**src/rtl/prog_lut_mux_pkg.sv**
```systemverilog
// Shared types and constants for the programmable truth-table multiplexer.
package lut_pkg;

    typedef enum logic [1:0] {
        IDLE,
        SWEEP,
        DONE
    } sweep_state_t;

    localparam int unsigned LUT_SEL_W_DEFAULT = 3;

    function automatic int unsigned lut_depth(input int unsigned sel_w);
        return 32'd1 << sel_w;
    endfunction

    localparam int unsigned LUT_N = lut_depth(LUT_SEL_W_DEFAULT);

    // Bit i is the function output for select value i.
    localparam logic [LUT_N-1:0] INIT_DEFAULT = 8'b1001_0110;

endpackage

```
**src/rtl/prog_lut_mux_if.sv**
```systemverilog
// Sweep stream: one truth-table entry per beat under a valid/ready handshake.
interface prog_lut_mux_if #(
    parameter int unsigned SEL_W = 3
);
    logic             sw_valid;
    logic             sw_ready;
    logic [SEL_W-1:0] sw_idx;
    logic             sw_bit;

    modport master (
        output sw_valid,
        output sw_idx,
        output sw_bit,
        input  sw_ready
    );

    modport slave (
        input  sw_valid,
        input  sw_idx,
        input  sw_bit,
        output sw_ready
    );
endinterface

```
**src/rtl/lut_sweep_ctrl.sv**
```systemverilog
// Sweep sequencer: walks every table index once under valid/ready, then pulses done.
module lut_sweep_ctrl
    import lut_pkg::*;
#(
    parameter int unsigned SEL_W = 3
) (
    input  logic             clk,
    input  logic             rst,
    input  logic             start,
    input  logic             sw_ready,
    output logic             sw_valid,
    output logic [SEL_W-1:0] sw_idx,
    output logic             busy,
    output logic             done
);

    sweep_state_t     state_q, state_d;
    logic [SEL_W-1:0] idx_q, idx_d;

    always_ff @(posedge clk) begin
        if (rst) begin
            state_q <= IDLE;
            idx_q   <= '0;
        end else begin
            state_q <= state_d;
            idx_q   <= idx_d;
        end
    end

    always_comb begin
        state_d = state_q;
        idx_d   = idx_q;
        case (state_q)
            IDLE: begin
                if (start) begin
                    state_d = SWEEP;
                    idx_d   = '0;
                end
            end
            SWEEP: begin
                // Explicit exit on the last index; the counter never wraps mid-sweep.
                if (sw_ready) begin
                    if (idx_q == '1) begin
                        state_d = DONE;
                    end else begin
                        idx_d = idx_q + 1'b1;
                    end
                end
            end
            DONE: begin
                state_d = IDLE;
                idx_d   = '0;
            end
            default: begin
                state_d = IDLE;
                idx_d   = '0;
            end
        endcase
    end

    assign sw_valid = (state_q == SWEEP);
    assign busy     = (state_q != IDLE);
    assign done     = (state_q == DONE);
    assign sw_idx   = idx_q;

endmodule

```
**src/rtl/prog_lut_mux.sv**
```systemverilog
// Programmable truth-table multiplexer with parallel/serial table load,
// registered strobed lookup and a handshaked table sweep.
module prog_lut_mux
    import lut_pkg::*;
#(
    parameter int unsigned             SEL_W = 3,
    parameter logic [(1<<SEL_W)-1:0]   INIT  = INIT_DEFAULT
) (
    input  logic                  clk,
    input  logic                  rst,
    input  logic [SEL_W-1:0]      sel,
    input  logic                  sn,
    output logic                  y,
    input  logic                  tbl_load,
    input  logic [(1<<SEL_W)-1:0] tbl_din,
    input  logic                  tbl_shift,
    input  logic                  tbl_sin,
    output logic [(1<<SEL_W)-1:0] tbl_q,
    input  logic                  start,
    output logic                  busy,
    output logic                  done,
    prog_lut_mux_if.master        sw
);

    localparam int unsigned N = 1 << SEL_W;

    logic [N-1:0]     table_q, table_d;
    logic             y_q, y_d;
    logic             sw_valid;
    logic [SEL_W-1:0] sw_idx;

    lut_sweep_ctrl #(
        .SEL_W (SEL_W)
    ) u_sweep (
        .clk      (clk),
        .rst      (rst),
        .start    (start),
        .sw_ready (sw.sw_ready),
        .sw_valid (sw_valid),
        .sw_idx   (sw_idx),
        .busy     (busy),
        .done     (done)
    );

    always_ff @(posedge clk) begin
        if (rst) begin
            table_q <= INIT;
            y_q     <= 1'b1;
        end else begin
            table_q <= table_d;
            y_q     <= y_d;
        end
    end

    always_comb begin
        table_d = table_q;
        if (!busy) begin
            if (tbl_load) begin
                table_d = tbl_din;
            end else if (tbl_shift) begin
                table_d = {table_q[N-2:0], tbl_sin};
            end
        end
    end

    // Lookup reads table_q, so a same-cycle table update is not visible yet.
    always_comb begin
        y_d = sn ? 1'b1 : table_q[sel];
    end

    assign y           = y_q;
    assign tbl_q       = table_q;
    assign sw.sw_valid = sw_valid;
    assign sw.sw_idx   = sw_idx;
    assign sw.sw_bit   = table_q[sw_idx];

endmodule
```
**src/flat_wrapper.sv**
```systemverilog
// flat-port wrapper written by rule: the top's interface ports become plain ports
module prog_lut_mux_flat import lut_pkg::*;
#(
    parameter int unsigned             SEL_W = 3,
    parameter logic [(1<<SEL_W)-1:0]   INIT  = INIT_DEFAULT
)
  (clk, rst, sel, sn, y, tbl_load, tbl_din, tbl_shift, tbl_sin, tbl_q, start, busy, done, sw_sw_valid, sw_sw_idx, sw_sw_bit, sw_sw_ready);
  prog_lut_mux_if #(.SEL_W(SEL_W)) sw_i ();
  input  logic clk;
  input  logic rst;
  input  logic [SEL_W-1:0] sel;
  input  logic sn;
  output logic y;
  input  logic tbl_load;
  input  logic [(1<<SEL_W)-1:0] tbl_din;
  input  logic tbl_shift;
  input  logic tbl_sin;
  output logic [(1<<SEL_W)-1:0] tbl_q;
  input  logic start;
  output logic busy;
  output logic done;
  output wire logic [$bits(sw_i.sw_valid)-1:0] sw_sw_valid;
  output wire logic [$bits(sw_i.sw_idx)-1:0] sw_sw_idx;
  output wire logic [$bits(sw_i.sw_bit)-1:0] sw_sw_bit;
  input wire logic [$bits(sw_i.sw_ready)-1:0] sw_sw_ready;
  assign sw_sw_valid = sw_i.sw_valid;
  assign sw_sw_idx = sw_i.sw_idx;
  assign sw_sw_bit = sw_i.sw_bit;
  assign sw_i.sw_ready = sw_sw_ready;
  prog_lut_mux #(.SEL_W(SEL_W), .INIT(INIT)) u_core (.clk(clk), .rst(rst), .sel(sel), .sn(sn), .y(y), .tbl_load(tbl_load), .tbl_din(tbl_din), .tbl_shift(tbl_shift), .tbl_sin(tbl_sin), .tbl_q(tbl_q), .start(start), .busy(busy), .done(done), .sw(sw_i));
endmodule
```
**config.mk**
```make
export PLATFORM = asap7
export DESIGN_NAME = prog_lut_mux_flat
export DESIGN_NICKNAME = d
export VERILOG_FILES = /design/src/rtl/prog_lut_mux_pkg.sv /design/src/rtl/prog_lut_mux_if.sv /design/src/rtl/lut_sweep_ctrl.sv /design/src/rtl/prog_lut_mux.sv /design/src/flat_wrapper.sv
export SDC_FILE = /design/constraint.sdc
export NUM_CORES = 1
export LEC_CHECK = 0
export BUFFER_PORTS_ARGS = -buffer_cell BUFx2_ASAP7_75t_R
export CORE_AREA = 1 1 6.5 6.7
export CORNER = BC
export CTS_CLUSTER_DIAMETER = 30
export DETAILED_ROUTE_END_ITERATION = 7
export DIE_AREA = 0 0 7.5 7.7
export GPL_TIMING_DRIVEN = 0
export PLACE_DENSITY = 0.85
export SKIP_LAST_GASP = 1
export SLEW_MARGIN = 5
export SYNTH_ARGS = -nofsm -noshare
export SYNTH_HDL_FRONTEND = slang
export SYNTH_SLANG_ARGS = --single-unit
```
**constraint.sdc**
```tcl
# times in ps, capacitances in fF
create_clock -name clk -period 140 [get_ports clk]
set_input_delay 14 -clock clk [delete_from_list [all_inputs] [get_ports clk]]
set_output_delay 14 -clock clk [all_outputs]
set_load 0.5 [all_outputs]
```
**asap7_excerpts/config.mk**
```make
# From asap7/config.mk (excerpt)
# The design's config.mk overrides what is set with ?=.
export DONT_USE_CELLS          = *x1p*_ASAP7* *xp*_ASAP7*
export DONT_USE_CELLS          += SDF* ICG*
export IO_PLACER_H             ?= M4
export IO_PLACER_V             ?= M5
export MIN_ROUTING_LAYER       ?= M2
export MIN_CLK_ROUTING_LAYER   ?= M4
export MAX_ROUTING_LAYER       ?= M7
```
**asap7_excerpts/tech.lef**
```lef
# From asap7/lef/asap7_tech_1x_201209.lef (excerpt)
LAYER M1
  TYPE ROUTING ;
  DIRECTION VERTICAL ;
  PITCH 0.036 ;
  WIDTH 0.018 ;
END M1
LAYER M2
  TYPE ROUTING ;
  DIRECTION HORIZONTAL ;
  WIDTH 0.018 ;
  PITCH 0.045 0.036 ;
END M2
LAYER M3
  TYPE ROUTING ;
  DIRECTION VERTICAL ;
  PITCH 0.036 ;
  WIDTH 0.018 ;
END M3
LAYER M4
  TYPE ROUTING ;
  DIRECTION HORIZONTAL ;
  PITCH 0.048 ;
  WIDTH 0.024 ;
END M4
LAYER M5
  TYPE ROUTING ;
  DIRECTION VERTICAL ;
  PITCH 0.048 ;
  WIDTH 0.024 ;
END M5
LAYER M6
  TYPE ROUTING ;
  DIRECTION HORIZONTAL ;
  PITCH 0.064 ;
  WIDTH 0.032 ;
END M6
LAYER M7
  TYPE ROUTING ;
  DIRECTION VERTICAL ;
  PITCH 0.064 ;
  WIDTH 0.032 ;
  TYPE ROUTING ;
  DIRECTION VERTICAL ;
END M7
# From asap7/lef/asap7sc7p5t_28_R_1x_220121a.lef (excerpt)
SITE asap7sc7p5t
  CLASS CORE ;
  SIZE 0.054 BY 0.270 ;
END asap7sc7p5t
```
**asap7_excerpts/setRC.tcl**
```tcl
# From asap7/setRC.tcl (excerpt)
# Resistance in kohm and capacitance in fF, per um of wire. Final timing uses extracted values instead.
set_layer_rc -layer M2 -resistance 4.62311E-02 -capacitance 1.84542E-01
set_layer_rc -layer M3 -resistance 3.63251E-02 -capacitance 1.53955E-01
set_layer_rc -layer M4 -resistance 2.03083E-02 -capacitance 1.89434E-01
set_layer_rc -layer M5 -resistance 1.93005E-02 -capacitance 1.71593E-01
set_layer_rc -layer M6 -resistance 1.18619E-02 -capacitance 1.76146E-01
set_layer_rc -layer M7 -resistance 1.25311E-02 -capacitance 1.47030E-01
set_wire_rc -signal -resistance 3.23151E-02 -capacitance 1.73323E-01
set_wire_rc -clock -resistance 5.13971E-02 -capacitance 1.44549E-01
```
**asap7_excerpts/cells.lib**
```liberty
/* Excerpt of the cell library that the flow read, with its values unchanged. It holds, for a
   selection of cell families, the type with the most total area after synthesis (run 1). Some cells
   of the worst setup path after synthesis (run 1) are included. Delay tables are given for some
   arcs of that path, cut to the rows and columns near its slews and loads. Where several tables fit
   an arc's edges, the slowest sets its delay; tables that set no delay on this path are left out.
   The other tables are samples, cut to their first index points. Units and nominal conditions, the
   same in each file, are given once. Everything else is left out. */
/* asap7/lib/NLDM/asap7sc7p5t_AO_RVT_FF_nldm_211120.lib.gz */
library (asap7sc7p5t_AO_RVT_FF_nldm_211120) {
  delay_model : table_lookup;
  capacitive_load_unit (1,ff);
  leakage_power_unit : "1pW";
  time_unit : "1ps";
  voltage_unit : "1V";
  nom_temperature : 0;
  nom_voltage : 0.77;
  operating_conditions (PVT_0P77V_0C) {
    process : 1;
    temperature : 0;
    voltage : 0.77;
  }
  lu_table_template (delay_template_7x7_x1) {
    variable_1 : input_net_transition;
    variable_2 : total_output_net_capacitance;
  }
  cell (AO21x1_ASAP7_75t_R) {
    area : 0.08748;
    leakage_power () {
      value : 82.0151;
    }
    pin (Y) {
      direction : output;
      function : "(A1 * A2) + (B)";
      timing () {
        related_pin : "B";
        timing_sense : positive_unate;
        timing_type : combinational;
        when : "(!A1 * A2)";
        cell_fall (delay_template_7x7_x1) {
          index_1 ("5, 10");
          index_2 ("0.72, 1.44, 2.88");
          values ( \
            "14.9859, 17.1689, 20.9613", \
            "16.1007, 18.2854, 22.0666" \
          );
        }
      }
    }
    pin (A1) {
      direction : input;
      capacitance : 0.620008;
      rise_capacitance : 0.620008;
      fall_capacitance : 0.611597;
    }
    pin (A2) {
      direction : input;
      capacitance : 0.634173;
      rise_capacitance : 0.634173;
      fall_capacitance : 0.634001;
    }
    pin (B) {
      direction : input;
      capacitance : 0.634463;
      rise_capacitance : 0.626818;
      fall_capacitance : 0.634463;
    }
  }
}
/* asap7/lib/NLDM/asap7sc7p5t_OA_RVT_FF_nldm_211120.lib.gz */
library (asap7sc7p5t_OA_RVT_FF_nldm_211120) {
  lu_table_template (delay_template_7x7_x1) {
    variable_1 : input_net_transition;
    variable_2 : total_output_net_capacitance;
  }
  cell (OA211x2_ASAP7_75t_R) {
    area : 0.11664;
    leakage_power () {
      value : 109.87;
    }
    pin (Y) {
      direction : output;
      function : "(A1 * B * C) + (A2 * B * C)";
      timing () {
        related_pin : "B";
        timing_sense : positive_unate;
        timing_type : combinational;
        when : "(A1 * A2 * C)";
        cell_fall (delay_template_7x7_x1) {
          index_1 ("5, 10, 20");
          index_2 ("1.44, 2.88");
          values ( \
            "25.5709, 28.4498", \
            "27.1545, 30.0301", \
            "30.2822, 33.1619" \
          );
        }
      }
      timing () {
        related_pin : "C";
        timing_sense : positive_unate;
        timing_type : combinational;
        when : "(A1 * A2 * B)";
        cell_fall (delay_template_7x7_x1) {
          index_1 ("20, 40");
          index_2 ("2.88, 5.76");
          values ( \
            "34.8739, 39.486", \
            "41.9706, 46.5695" \
          );
        }
      }
    }
    pin (A1) {
      direction : input;
      capacitance : 0.541166;
      rise_capacitance : 0.536639;
      fall_capacitance : 0.541166;
    }
    pin (A2) {
      direction : input;
      capacitance : 0.570419;
      rise_capacitance : 0.570067;
      fall_capacitance : 0.570419;
    }
    pin (B) {
      direction : input;
      capacitance : 0.437017;
      rise_capacitance : 0.437017;
      fall_capacitance : 0.430291;
    }
    pin (C) {
      direction : input;
      capacitance : 0.447261;
      rise_capacitance : 0.447261;
      fall_capacitance : 0.439142;
    }
  }
}
/* asap7/lib/NLDM/asap7sc7p5t_SIMPLE_RVT_FF_nldm_211120.lib.gz */
library (asap7sc7p5t_SIMPLE_RVT_FF_nldm_250407) {
  lu_table_template (delay_template_7x7) {
    variable_1 : input_net_transition;
    variable_2 : total_output_net_capacitance;
  }
  cell (NAND2x1_ASAP7_75t_R) {
    area : 0.08748;
    cell_leakage_power : 73.0228;
    leakage_power () {
      value : 73.0228;
    }
    pin (Y) {
      direction : output;
      function : "(!A) + (!B)";
      timing () {
        related_pin : "B";
        timing_sense : negative_unate;
        timing_type : combinational;
        cell_rise (delay_template_7x7) {
          index_1 ("5, 10, 20");
          index_2 ("0.72, 1.44, 2.88");
          values ( \
            "6.22961, 8.31209, 12.2772", \
            "7.80387, 9.91639, 13.8902", \
            "10.0462, 12.84, 17.2648" \
          );
        }
      }
    }
    pin (A) {
      direction : input;
      capacitance : 1.07898;
      rise_capacitance : 1.07898;
      fall_capacitance : 1.04531;
    }
    pin (B) {
      direction : input;
      capacitance : 1.08055;
      rise_capacitance : 1.07894;
      fall_capacitance : 1.08055;
    }
  }
}
/* asap7/lib/NLDM/asap7sc7p5t_SEQ_RVT_FF_nldm_220123.lib */
library (asap7sc7p5t_SEQ_RVT_FF_nldm_220123) {
  lu_table_template (delay_template_7x7) {
    variable_1 : input_net_transition;
    variable_2 : total_output_net_capacitance;
  }
  power_lut_template (passive_power_template_7x1) {
    variable_1 : input_transition_time;
  }
  cell (DFFHQNx1_ASAP7_75t_R) {
    area : 0.2916;
    leakage_power () {
      value : 150.698;
    }
    pin (QN) {
      direction : output;
      function : "IQN";
      timing () {
        related_pin : "CLK";
        timing_sense : non_unate;
        timing_type : rising_edge;
        cell_fall (delay_template_7x7) {
          index_1 ("5, 10");
          index_2 ("2.88, 5.76");
          values ( \
            "41.5655, 50.4255", \
            "43.095, 51.954" \
          );
        }
      }
    }
    pin (CLK) {
      direction : input;
      capacitance : 0.52201;
      rise_capacitance : 0.517449;
      fall_capacitance : 0.52201;
      internal_power () {
        when : "(!D * !QN)";
        fall_power (passive_power_template_7x1) {
          index_1 ("5, 10");
          values ( \
            "0.729938, 0.724046" \
          );
        }
      }
    }
    pin (D) {
      direction : input;
      capacitance : 0.62135;
      rise_capacitance : 0.62135;
      fall_capacitance : 0.619256;
    }
    ff (IQN,IQNN) {
      clocked_on : "CLK";
      next_state : "!D";
    }
  }
}
```
---- After elaboration in Yosys (flattened, before gate mapping) ----
Index checks and enable logic that the tools add are counted.
storage, ports and cells
  register bits ........................... 14
  bits of input ports ..................... 19
  output and inout port bits .............. 16
  logic and storage cells ................. 36
cells by class
  add/subtract/negate cells ............... 1
  order comparisons ....................... 2
  eq/ne operators ......................... 7
  multiplexer cells ....................... 14
  bitwise operators ....................... 1
  reductions and logical operators ........ 7
operators with widths
  operator                                                                       number
  8-bit two-way mux                                                              2
  3-bit two-way mux                                                              3
  3-bit by 4-bit less-than comparator with 1-bit output (second input constant)  2
  1-bit binary-select mux with 3-bit select                                      2
  2-bit two-way mux                                                              3
  3-bit case mux with 2 select lines                                             1
  3-bit AND reduction                                                            2
  2-bit by 1-bit inequality test with 1-bit output (second input constant)       2
  2-bit inequality test (second input constant)                                  2
  2-bit case mux with 2 select lines                                             1
  2-bit nonzero test                                                             2
  3-bit by 1-bit adder with 3-bit output (second input constant)                 1
  3-bit == test (second input constant)                                          1
  2-bit by 1-bit == test with 1-bit output (second input constant)               1
  2-bit == test (second input constant)                                          1
  2-bit logical NOT                                                              1
  1-bit two-way mux                                                              2
  2-bit AND reduction                                                            1
  2-bit OR reduction                                                             1
  1-bit NOT                                                                      1

---- Longest topological paths before layout ----
Gate-level depths: netlist (run 1).
  depth in word-level cells ............... 4
  gate-level depth with buffers ........... 6
  gate-level depth less buffers ........... 4

---- By module ----
A second synthesis (run 1) with hierarchy kept.
unflattened totals
  cells, all modules ...................... 117
  area total of the unflattened synthesis .. 13.326 sq um
by module, submodules not included
  module          times used  cells each  area an instance (sq um)  sequential area each (sq um)
  prog_lut_mux    1           87          9.448                     2.624
  lut_sweep_ctrl  1           30          3.878                     1.458

---- Worst setup path after synthesis (run 1) ----
Ideal clock, no wire load.
  kind .................................... flip-flop to flip-flop
  from .................................... register u_core.u_sweep.state_q[0]
  to ...................................... register u_core.table_q[1], in the netlist u_core.tbl_q[1]
  setup time .............................. 13.8 ps
  data arrival time ....................... 139.7 ps
  data required time ...................... 126.2 ps
  setup slack ............................. -13.5 ps
  stages on the path, launching flop included .. 5
  buffers on the path ..................... 0
  clock period less this slack ............ 153.5 ps
  cells stage by stage .................... DFFHQNx1 OA211x2 OA211x2 AO21x1 NAND2x1
between the ends
  longest elaborated chain between the ends .. 3
RTL lines
  item                           RTL line              text
  start: declaration             lut_sweep_ctrl.sv:17  sweep_state_t state_q, state_d;
  start signal: assignment       lut_sweep_ctrl.sv:25  state_q <= state_d;
  2-bit nonzero test             lut_sweep_ctrl.sv:62  assign busy = (state_q != IDLE);
  1-bit NOT (no line)            -
  2-bit AND reduction (no line)  -
  end signal: assignment         prog_lut_mux.sv:50    table_q <= table_d;
  end: declaration               prog_lut_mux.sv:27    logic [N-1:0] table_q, table_d;
No other way between the ends.
A chain may end at the register's enable or synchronous reset.

---- Final worst setup path (run 1) ----
  from .................................... register u_core.u_sweep.idx_q[1], in the netlist u_core.u_sweep.sw_idx[1]
  to ...................................... output port sw_sw_bit
between the ends
  longest elaborated chain between the ends .. 2
RTL lines
  item                                       RTL line              text
  start: declaration                         lut_sweep_ctrl.sv:18  logic [SEL_W-1:0] idx_q, idx_d;
  start signal: assignment                   lut_sweep_ctrl.sv:26  idx_q <= idx_d;
  1-bit binary-select mux with 3-bit select  prog_lut_mux.sv:75    assign sw.sw_bit = table_q[sw_idx];
  1-bit two-way mux (not written as such)    prog_lut_mux.sv:75
  end: declaration                           flat_wrapper.sv:24    output wire logic [$bits(sw_i.sw_bit)-1:0] sw_sw_bit;
No other way between the ends. The select of a mux whose other input is x is not followed.

---- Cells and area after synthesis (run 1), for the excerpt's cell types ----
instances and area
  cell type                      number  area (sq um)
  DFFHQNx1                       14      4.082
  OA211x2                        15      1.750
  NAND2x1                        16      1.400
  AO21x1                         12      1.050
  types not in the excerpt (17)  55      4.651
  all cells                      112     12.932

---- Cell delays on the worst setup path before layout (run 1) ----
Ideal clock, no wire load.
start of the path
  kind .................................... flip-flop to flip-flop
  clock arrival at the launching flip-flop .. 0.0 ps
arc by arc
  cell type  timing arc  edges       input transition (ps)  fanout  output load (fF)  arc delay (ps)
  DFFHQNx1   CLK->QN     rise->fall  0.0                    7       5.00              46.6
  OA211x2    C->Y        fall->fall  34.7                   8       3.58              41.2
  OA211x2    B->Y        fall->fall  16.7                   1       0.63              27.6
  AO21x1     B->Y        fall->fall  9.2                    1       1.08              17.0
  NAND2x1    B->Y        fall->rise  9.3                    1       0.62              7.3
at the end point
  data arrival time ....................... 139.7 ps
  data required time ...................... 126.2 ps
  setup slack ............................. -13.5 ps

==> flow_summary.json, run 1 <==
{
  "violations": "negative setup slack",
  "synth_common_cells": "19 x INVx1, 16 x NAND2x1, 15 x OA211x2",
  "peakVddDrop_uv": 11200,
  "synth_top_area_share_pct": 31.6,
  "wl_per_cell_um": 1.52,
  "ctsRootBufferMaster": "BUFx2",
  "synth_largest_area_cell": "DFFHQNx1",
  "die_w_um": 7.50,
  "worstMarginPinSlew_ps": 57.3,
  "viasPerCell": 5.90,
  "seqPwrFrac_pct": 43.0,
  "synthXorXnorAreaFrac_pct": 0,
  "synth_compound_area_share_pct": 32.9,
  "dr.pass1.iters": 2,
  "cts_tree": "done",
  "port_buffers": 32,
  "synthCells": 112,
  "drive_gt1_share_pct": 55.8,
  "fin_crit_sh_pct": 128,
  "period_needed_ps": 180,
  "synthAdderAreaFrac_pct": 0,
  "n_antenna_cell": 0,
  "swShare_pct": 29.6,
  "finalSetupTns_ps": -132,
  "cts_inserted_buffers": 3,
  "setup_ws_ps": -39.6,
  "critPathLaunchType": "register",
  "drv_slew": 0,
  "dpl.cell_count": 184,
  "hp-class": "in2reg",
  "required_ps": 126,
  "drc": 0,
  "post-place-ws_ps": -17.6,
  "syn_nets": 131,
  "outcome": "complete, but fails checks",
  "rsz0062_at_grt": "yes",
  "synth_seq_cells": 14,
  "gp_congestion": 0.486,
  "synth_area_leaders": "DFFHQNx1 32%, OA211x2 14%, NAND2x1 11%",
  "rows": 20,
  "pwr-share-clk_pct": 23.8,
  "synthArstFlopShare_pct": 0,
  "p_leak_nw": 12.1,
  "wl_um": 308,
  "path_clk_slew_ps": 20,
  "hold_start": "sn",
  "grt_max_degree": 11,
  "fin_cells": 203,
  "p_sw_w": 0.000123,
  "setup_viol": 12,
  "synth_comb_area_leader": "compound AO/OA/AOI/OAI gates",
  "end_kind": "output pin",
  "cts_sinks": 14,
  "dp_hpwl_um": 216,
  "die_y_um": 7.70,
  "hold_viol": 0,
  "clock_latency_ps": 31,
  "ant_nets": 0,
  "htreeDepth": 1,
  "ys_seq_area_share_pct": 31.6,
  "path_max_fanout": 7,
  "clockBufferDepth": 2,
  "total_power_w": 0.000415,
  "fin_skew_ps": 1.69,
  "dieArea_sq_um": 57.8,
  "syn-cell-area_sq_um": 12.9,
  "grt_pass1_vias": 1082,
  "synth.distinct_cells": 21,
  "synth_most_common_cell": "INVx1",
  "vias": 1198,
  "core_sq_um": 29.5,
  "initial_core_util_pct": 43.9,
  "synthFlopType": "DFFHQNx1",
  "synth-simple-area-share_pct": 24.2,
  "power.density_nw_per_um2": 22200,
  "crit_start": "u_core.u_sweep.sw_idx[1]",
  "final_nets": 183,
  "synth_warnings": 1,
  "ios": 35,
  "synth.avg_cell_area_sq_um": 0.115,
  "slew_headroom_pct": 82.1,
  "grtUsageTotal_pct": 6.25,
  "power_frac_comb_pct": 33.2,
  "grt_pass1_wl_um": 466,
  "syn2layout_area_growth_pct": 44.3,
  "cap_violations": 0,
  "crit_arrival_ps": 166,
  "reg2reg_from": "u_core.u_sweep.state_q[1]",
  "p_int_w": 0.000292,
  "max_freq_ghz": 5.57,
  "dr.first_iter.drc_count": 25,
  "overflow": 0,
  "critPathKind": "reg2out"
}
==> state kept, by name, summed over array words and instances, names as in the netlist <==
name,count
u_core.u_sweep.sw_idx,3
u_core.tbl_q,8
u_core.y,1
u_core.u_sweep.state_q,2
==> power by group through the flow <==
| stage | Clock, W | Combinational [W] | Sequential (W) |
|---|---|---|---|
| after floorplan | 0 | 0.0000832 | 0.000182 |
| after global placement | 0 | 0.000115 | 0.000184 |
| after detailed placement | 0 | 0.000117 | 0.000184 |
| after CTS | 0.0000975 | 0.000126 | 0.000178 |
| after global routing | 0.000103 | 0.000143 | 0.000179 |
| final | 0.0000986 | 0.000138 | 0.000178 |
==> repair_timing <==
action,CTS,global route
setup buffers,6,6
hold buffers,2,1
resized for setup,11,6
pin swaps,4,9
endpoints found under the hold margin,5,1
cloned,0,0
setup endpoints to repair,10,16
==> stage by stage <==
stage	utilization, %	hold WS [ps]	instance area (sq um)
3_3_place_gp	55.8	29.5	16.4
3_5_place_dp	55.8	29.6	16.4
6_report	63.4	4.43	18.7
4_1_cts	60.5	1.93	17.8
5_1_grt	63.4	4.51	18.7
2_1_floorplan	-	13.5	12.9
==> cell type report <==
type                    count  area [sq um]
multi-input cells          72          7.57
repair buffers             47          3.83
plain buffers               6         0.671
fillers                   162          10.8
flip-flops and latches     14          4.13
clock buffers               4         0.335
inverters                  20         0.962
well taps                  40          1.17
==> per-layer routing <==
metal	share of wire (%)	global-route usage, %	wire length [um]
M2	39	13.4	119
M3	49	12.3	151
M4	9.4	3.11	29
M5	1.9	1.63	6
M6	0	0	0
M7	0	0	0
==> worst max-delay path: stages, from the launching register on <==
cell and delay [ps]:
DFFHQNx1 41, BUFx6f 16, NAND2x1 6, OA211x2 26, OR3x1 20, OA21x2 13
BUFx3 12
==> cells in the final DEF (no fill, tap or decap) <==
cell type	instances
AND3x1	2
BUFx4f	2
BUFx6f	6
NOR2x1	4
OA21x2	2
OR2x2	3
DFFHQNx2	3
AND4x1	3
NAND2x1	14
AO21x1	12
BUFx2	38
INVx1	16
DFFHQNx1	11
OA211x2	15
OR3x1	1
OR5x1	1
AND2x4	1
OAI21x1	2
BUFx3	11
INVx3	2
AOI211x1	5
AO221x1	1
NAND2x2	2
AND2x2	4
INVx2	2
==> path summary, 6_finish.rpt <==
kind | to | slack, ps | cells after the start
min reg2reg | u_core.tbl_q[7] | 46 | 2
max reg2reg | u_core.tbl_q[1] | -14 | 4
max | sw_sw_bit | -40 | 6
min | u_core.y | 4 | 2
==> cells by family (layout without fill, tap and decap cells) <==
kind of cell,Yosys count,in the layout
AO/OA/AOI/OAI,37,37
AND/OR/NAND/NOR,35,35
flip-flops,14,14
buffers and inverters,26,77
(Power assumes the default switching activity.)
==> run 2, diff against run 1 <==
Settings changed: TNS_END_PERCENT set to 20.
==> run 2 against run 1 <==
The flow still finishes with violations (negative setup slack). Fmax is 1.0% lower. Cell count is 1.5% lower. Critical endpoint unchanged. Largest power group unchanged. Critical path type unchanged. Core utilization is 2.2 points lower. Final area is 3.4% lower. Critical path depth stayed put. Highest routed layer unchanged. Sequential power hardly changed. Sequential share of layout area is 0.71 points higher. Global-route usage is 0.30 points higher.
==> flow_summary.json, run 2 (synthesized netlist as in run 1, its figures left out) <==
{
  "worstHoldPathCells": 2,
  "required_ps": 126,
  "outcome": "complete, but fails checks",
  "hp-class": "in2reg",
  "wl_per_cell_um": 1.51,
  "p_leak_nw": 11.3,
  "largest_reg_flops": 8,
  "dr.first_iter.drc_count": 25,
  "hold_start": "sn",
  "worstMarginPinSlew_ps": 58.5,
  "cts_inserted_buffers": 3,
  "violations": "negative setup slack",
  "wl_um": 302,
  "setup_viol": 15,
  "grt_pass1_vias": 1095,
  "core_sq_um": 29.5,
  "setup_ws_ps": -41.5,
  "grtUsageTotal_pct": 6.55,
  "htreeDepth": 1,
  "dp_hpwl_um": 219,
  "grt_max_degree": 11,
  "path_clk_slew_ps": 19,
  "critPathKind": "reg2out",
  "max_freq_ghz": 5.51,
  "drive_gt1_share_pct": 52.5,
  "clock_latency_ps": 32,
  "path_max_fanout": 7,
  "overflow": 0,
  "syn2layout_area_growth_pct": 39.4,
  "end_kind": "output pin",
  "wl_m4_um": 33,
  "final_nets": 180,
  "hold_viol": 0,
  "period_needed_ps": 181,
  "holdPathEnd": "u_core.y",
  "crit_arrival_ps": 167,
  "cts_tree": "done",
  "slew_headroom_pct": 81.7,
  "clockBufferDepth": 2,
  "dpl.cell_count": 184,
  "cts_sinks": 14,
  "ctsRootBufferMaster": "BUFx2",
  "final_common_cell": "BUFx2",
  "gp_congestion": 0.477,
  "place_area_sq_um": 16.4,
  "vias": 1179,
  "rsz0062_at_grt": "yes",
  "die_w_um": 7.50,
  "port_buffers": 32,
  "dr.pass1.iters": 2,
  "fin_skew_ps": 2.03,
  "total_power_w": 0.000408,
  "viasPerCell": 5.90,
  "peakVddDrop_uv": 10800,
  "ios": 35,
  "finalSetupTns_ps": -171,
  "layout_common_cells": "39 x BUFx2, 17 x INVx1, 16 x NAND2x1, 15 x OA211x2",
  "cap_violations": 0,
  "power.density_nw_per_um2": 22600,
  "fin_crit_sh_pct": 130,
  "wl_m3_um": 140,
  "r2r_end": "u_core.u_sweep.sw_idx[0]",
  "post-place-ws_ps": -18.3,
  "reg2reg_from": "u_core.u_sweep.state_q[0]",
  "ff2ff_setup_slack_ps": -14,
  "drv_slew": 0,
  "dieArea_sq_um": 57.8,
  "n_antenna_cell": 0,
  "die_y_um": 7.70,
  "wl_m2_um": 111,
  "critPathLaunchType": "register",
  "ant_nets": 0,
  "r2r_cells": 5,
  "fin_cells": 200,
  "finalInstanceArea_sq_um": 18.0,
  "initial_core_util_pct": 43.9,
  "grt_pass1_wl_um": 486,
  "drc": 0,
  "rows": 20
}
run 2: cell types whose count changed in the layout (fill, tap and decap cells not counted), sizes merged:
cell	delta
BUF	-3
run 2: through the flow:
stage	hold WS, ps	utilization (%)
2_1_floorplan	13.5	-
3_3_place_gp	29.5	55.8
3_5_place_dp	29.9	55.8
4_1_cts	0.495	60.0
5_1_grt	4.05	61.2
6_report	4.57	61.2
run 2: worst max-delay path by stage:
stage	start	end	slack [ps]	cells past startpoint
2_1_floorplan	u_core.u_sweep.state_q[1]	u_core.tbl_q[1]	-11	4
3_3_place_gp	u_core.u_sweep.state_q[1]	u_core.tbl_q[2]	-17	4
3_5_place_dp	u_core.u_sweep.state_q[1]	u_core.tbl_q[4]	-18	4
4_1_cts	u_core.u_sweep.sw_idx[1]	sw_sw_bit	-42	6
5_1_grt	u_core.u_sweep.sw_idx[1]	sw_sw_bit	-45	6
6_report	u_core.u_sweep.sw_idx[1]	sw_sw_bit	-41	6
run 2: report_power, final:
group	total (W)	switching (W)	internal, W
registers	0.000179	0.0000139	0.000165
logic	0.000132	0.0000544	0.0000775
clock network	0.0000976	0.0000515	0.0000461
total	0.000408	0.000120	0.000288
run 2: timing repair:
| action | 4_1_cts | 5_1_grt |
|---|---|---|
| hold endpoints to repair | 5 | 1 |
| endpoints found under the setup margin | 11 | 16 |
| pin swaps | 6 | 5 |
| hold buffers | 2 | 1 |
| setup buffers | 7 | 2 |
| gates resized for setup | 6 | 3 |
run 2: cell type report:
class	count	area [sq um]
buffer	6	0.656
clock buffer	4	0.335
fill	161	11.4
inverter	20	0.933
multi-input combinational	72	7.45
sequential	14	4.11
tap	40	1.17
timing repair buffer	44	3.37
run 2: per-layer routing:
| metal | GRT usage, % | share of wire, % |
|---|---|---|
| M2 | 13.8 | 37 |
| M5 | 3.11 | 5.3 |
| M7 | 0 | 0 |
| M3 | 12.8 | 46 |
| M6 | 0 | 0 |
| M4 | 2.26 | 11 |
run 2: worst max-delay path: stages, from the launching register on:
cell and delay (ps):
DFFHQNx1 41, BUFx6f 16, NAND2x1 6, OA211x2 27, OR3x1 20, OA21x2 13, BUFx3 12
==> run 3, diff against run 2 <==
Settings changed: CORE_AREA 1 1 6.5 6.7 to 1 1 6.8 7, DIE_AREA 0 0 7.5 7.7 to 0 0 7.8 8, PLACE_DENSITY 0.85 to 0.79.
==> run 3 against run 2 <==
The flow still finishes with violations (negative setup slack). Combinational power is 6% lower. Via count is 3.1% lower. Clock-buffer cell count stayed put. Flip-flop and latch count stayed put. Die area is 8.1% higher. Power is 4.4% lower. Sequential share of layout area is 0.68 points higher. Cell count is 1.5% lower. Sequential power hardly changed. Clock power is 9.7% lower. Critical path depth stayed put. Clock skew is 0.88 ps higher. Largest cell class unchanged.
==> flow_summary.json, run 3 (synthesized netlist as in run 1, its figures left out) <==
{
  "cap_violations": 0,
  "wl_m3_um": 134,
  "grtUsageTotal_pct": 5.87,
  "rows": 21,
  "drive_gt1_share_pct": 50.3,
  "crit_chain": "BUFx6f -> NAND2x1 -> OA211x2 -> OR3x1 -> OA21x2 -> BUFx2",
  "layout_common_cells": "41 x BUFx2, 18 x INVx1, 16 x NAND2x1, 15 x OA211x2",
  "grt_pass1_wl_um": 481,
  "initial_core_util_pct": 39.8,
  "n_fill_cell": 179,
  "viasPerCell": 5.80,
  "cts_sinks": 14,
  "hold_viol": 0,
  "wl_m4_um": 35,
  "drc": 0,
  "period_needed_ps": 182,
  "ant_nets": 0,
  "cts_tree": "done",
  "cpPeakStageDelay_ps": 41,
  "cp_slowest_cell": "DFFHQNx1",
  "p_leak_nw": 10.7,
  "critPathLaunchType": "register",
  "crit_start": "u_core.u_sweep.sw_idx[1]",
  "holdWs_ps": 5.86,
  "dr.pass1.iters": 4,
  "final_nets": 175,
  "setup_viol": 11,
  "post-place-ws_ps": -17.7,
  "fin_cells": 197,
  "utilization_pct": 53.9,
  "clockBufferDepth": 2,
  "die_y_um": 8,
  "grt_pass1_vias": 1130,
  "hp-class": "in2reg",
  "crit_arrival_ps": 168,
  "fin_skew_ps": 2.91,
  "worstMarginPinSlew_ps": 57.2,
  "grt_max_degree": 11,
  "violations": "negative setup slack",
  "power.density_nw_per_um2": 22300,
  "final_common_cell": "BUFx2",
  "critPathKind": "reg2out",
  "largest_reg_flops": 8,
  "dr.first_iter.drc_count": 14,
  "clock_latency_ps": 32,
  "dp_hpwl_um": 229,
  "path_max_fanout": 8,
  "outcome": "complete, but fails checks",
  "drv_slew": 0,
  "slew_headroom_pct": 82.1,
  "port_buffers": 32,
  "overflow": 0,
  "wl_per_cell_um": 1.48,
  "reg2reg_from": "u_core.u_sweep.state_q[0]",
  "setup_ws_ps": -42.1,
  "dieArea_sq_um": 62.4,
  "hold_start": "sn",
  "syn2layout_area_growth_pct": 35.3,
  "end_kind": "output pin",
  "fin_crit_sh_pct": 130,
  "dpl.cell_count": 186,
  "n_antenna_cell": 0,
  "required_ps": 126,
  "max_freq_ghz": 5.49,
  "rsz0062_at_grt": "yes",
  "path_clk_slew_ps": 20,
  "die_w_um": 7.80,
  "vias": 1142,
  "ctsRootBufferMaster": "BUFx2",
  "gp_congestion": 0.498,
  "peakVddDrop_uv": 11400,
  "htreeDepth": 1,
  "wl_m2_um": 112,
  "ios": 35,
  "core_sq_um": 32.5,
  "wl_um": 292,
  "cts_inserted_buffers": 3,
  "total_power_w": 0.000390
}
run 3: cell count changes in the layout (fill, tap and decap cells not counted):
cell	delta
AND2x2	+1
INVx1	+1
INVx3	-1
BUFx4f	-1
AND2x4	-1
BUFx2	+2
BUFx3	-6
run 3: repair_timing:
item,CTS,global route
gates resized for setup,4,0
hold buffers,3,0
endpoints found under the hold margin,6,0
endpoints found under the setup margin,12,12
setup buffers,5,0
pin swaps,1,0
gates cloned,0,0
run 3: layout make-up:
cell class	count	area (sq um)	area share [%]
inverter	20	0.904	5.17
sequential	14	4.11	23.5
tap	42	1.22	7.00
multi-input combinational	72	7.39	42.3
clock buffer	4	0.292	1.67
timing repair buffer	40	2.99	17.1
buffer	5	0.583	3.33
run 3: worst paths after layout:
path              slack [ps]  cells after the start              end
hold reg to reg           46                      2  u_core.tbl_q[7]
hold / removal             6                      2         u_core.y
setup / recovery         -42                      6        sw_sw_bit
setup reg to reg          -9                      4  u_core.tbl_q[4]
run 3: where the power goes:
| group | switching, W | total, W | internal (W) |
|---|---|---|---|
| Clock | 0.0000501 | 0.0000881 | 0.0000381 |
| Combinational | 0.0000529 | 0.000124 | 0.0000711 |
| Sequential | 0.0000131 | 0.000178 | 0.000165 |
| Total | 0.000116 | 0.000390 | 0.000274 |
run 3: critical path: cells and delay by family, from the launching register on:
kind | cells | cell delay [ps]
AOI/OAI and AO/OA | 2 | 38
buffers and inverters | 2 | 29
DFF | 1 | 41
and+or+nand+nor | 2 | 26
run 3: per-stage QoR:
stage          cell area (sq um)  setup TNS [ps]
2_1_floorplan               12.9           -46.9
3_3_place_gp                16.5           -91.3
3_5_place_dp                16.5            -103
4_1_cts                     17.5           -87.5
5_1_grt                     17.5            -132
6_report                    17.5           -99.3
run 3: layer usage:
metal | GRT usage [%] | part of all wire, %
M5 | 1.72 | 3.1
M4 | 3.25 | 12
M2 | 12.4 | 38
M3 | 11.5 | 46
M6 | 0 | 0
M7 | 0 | 0
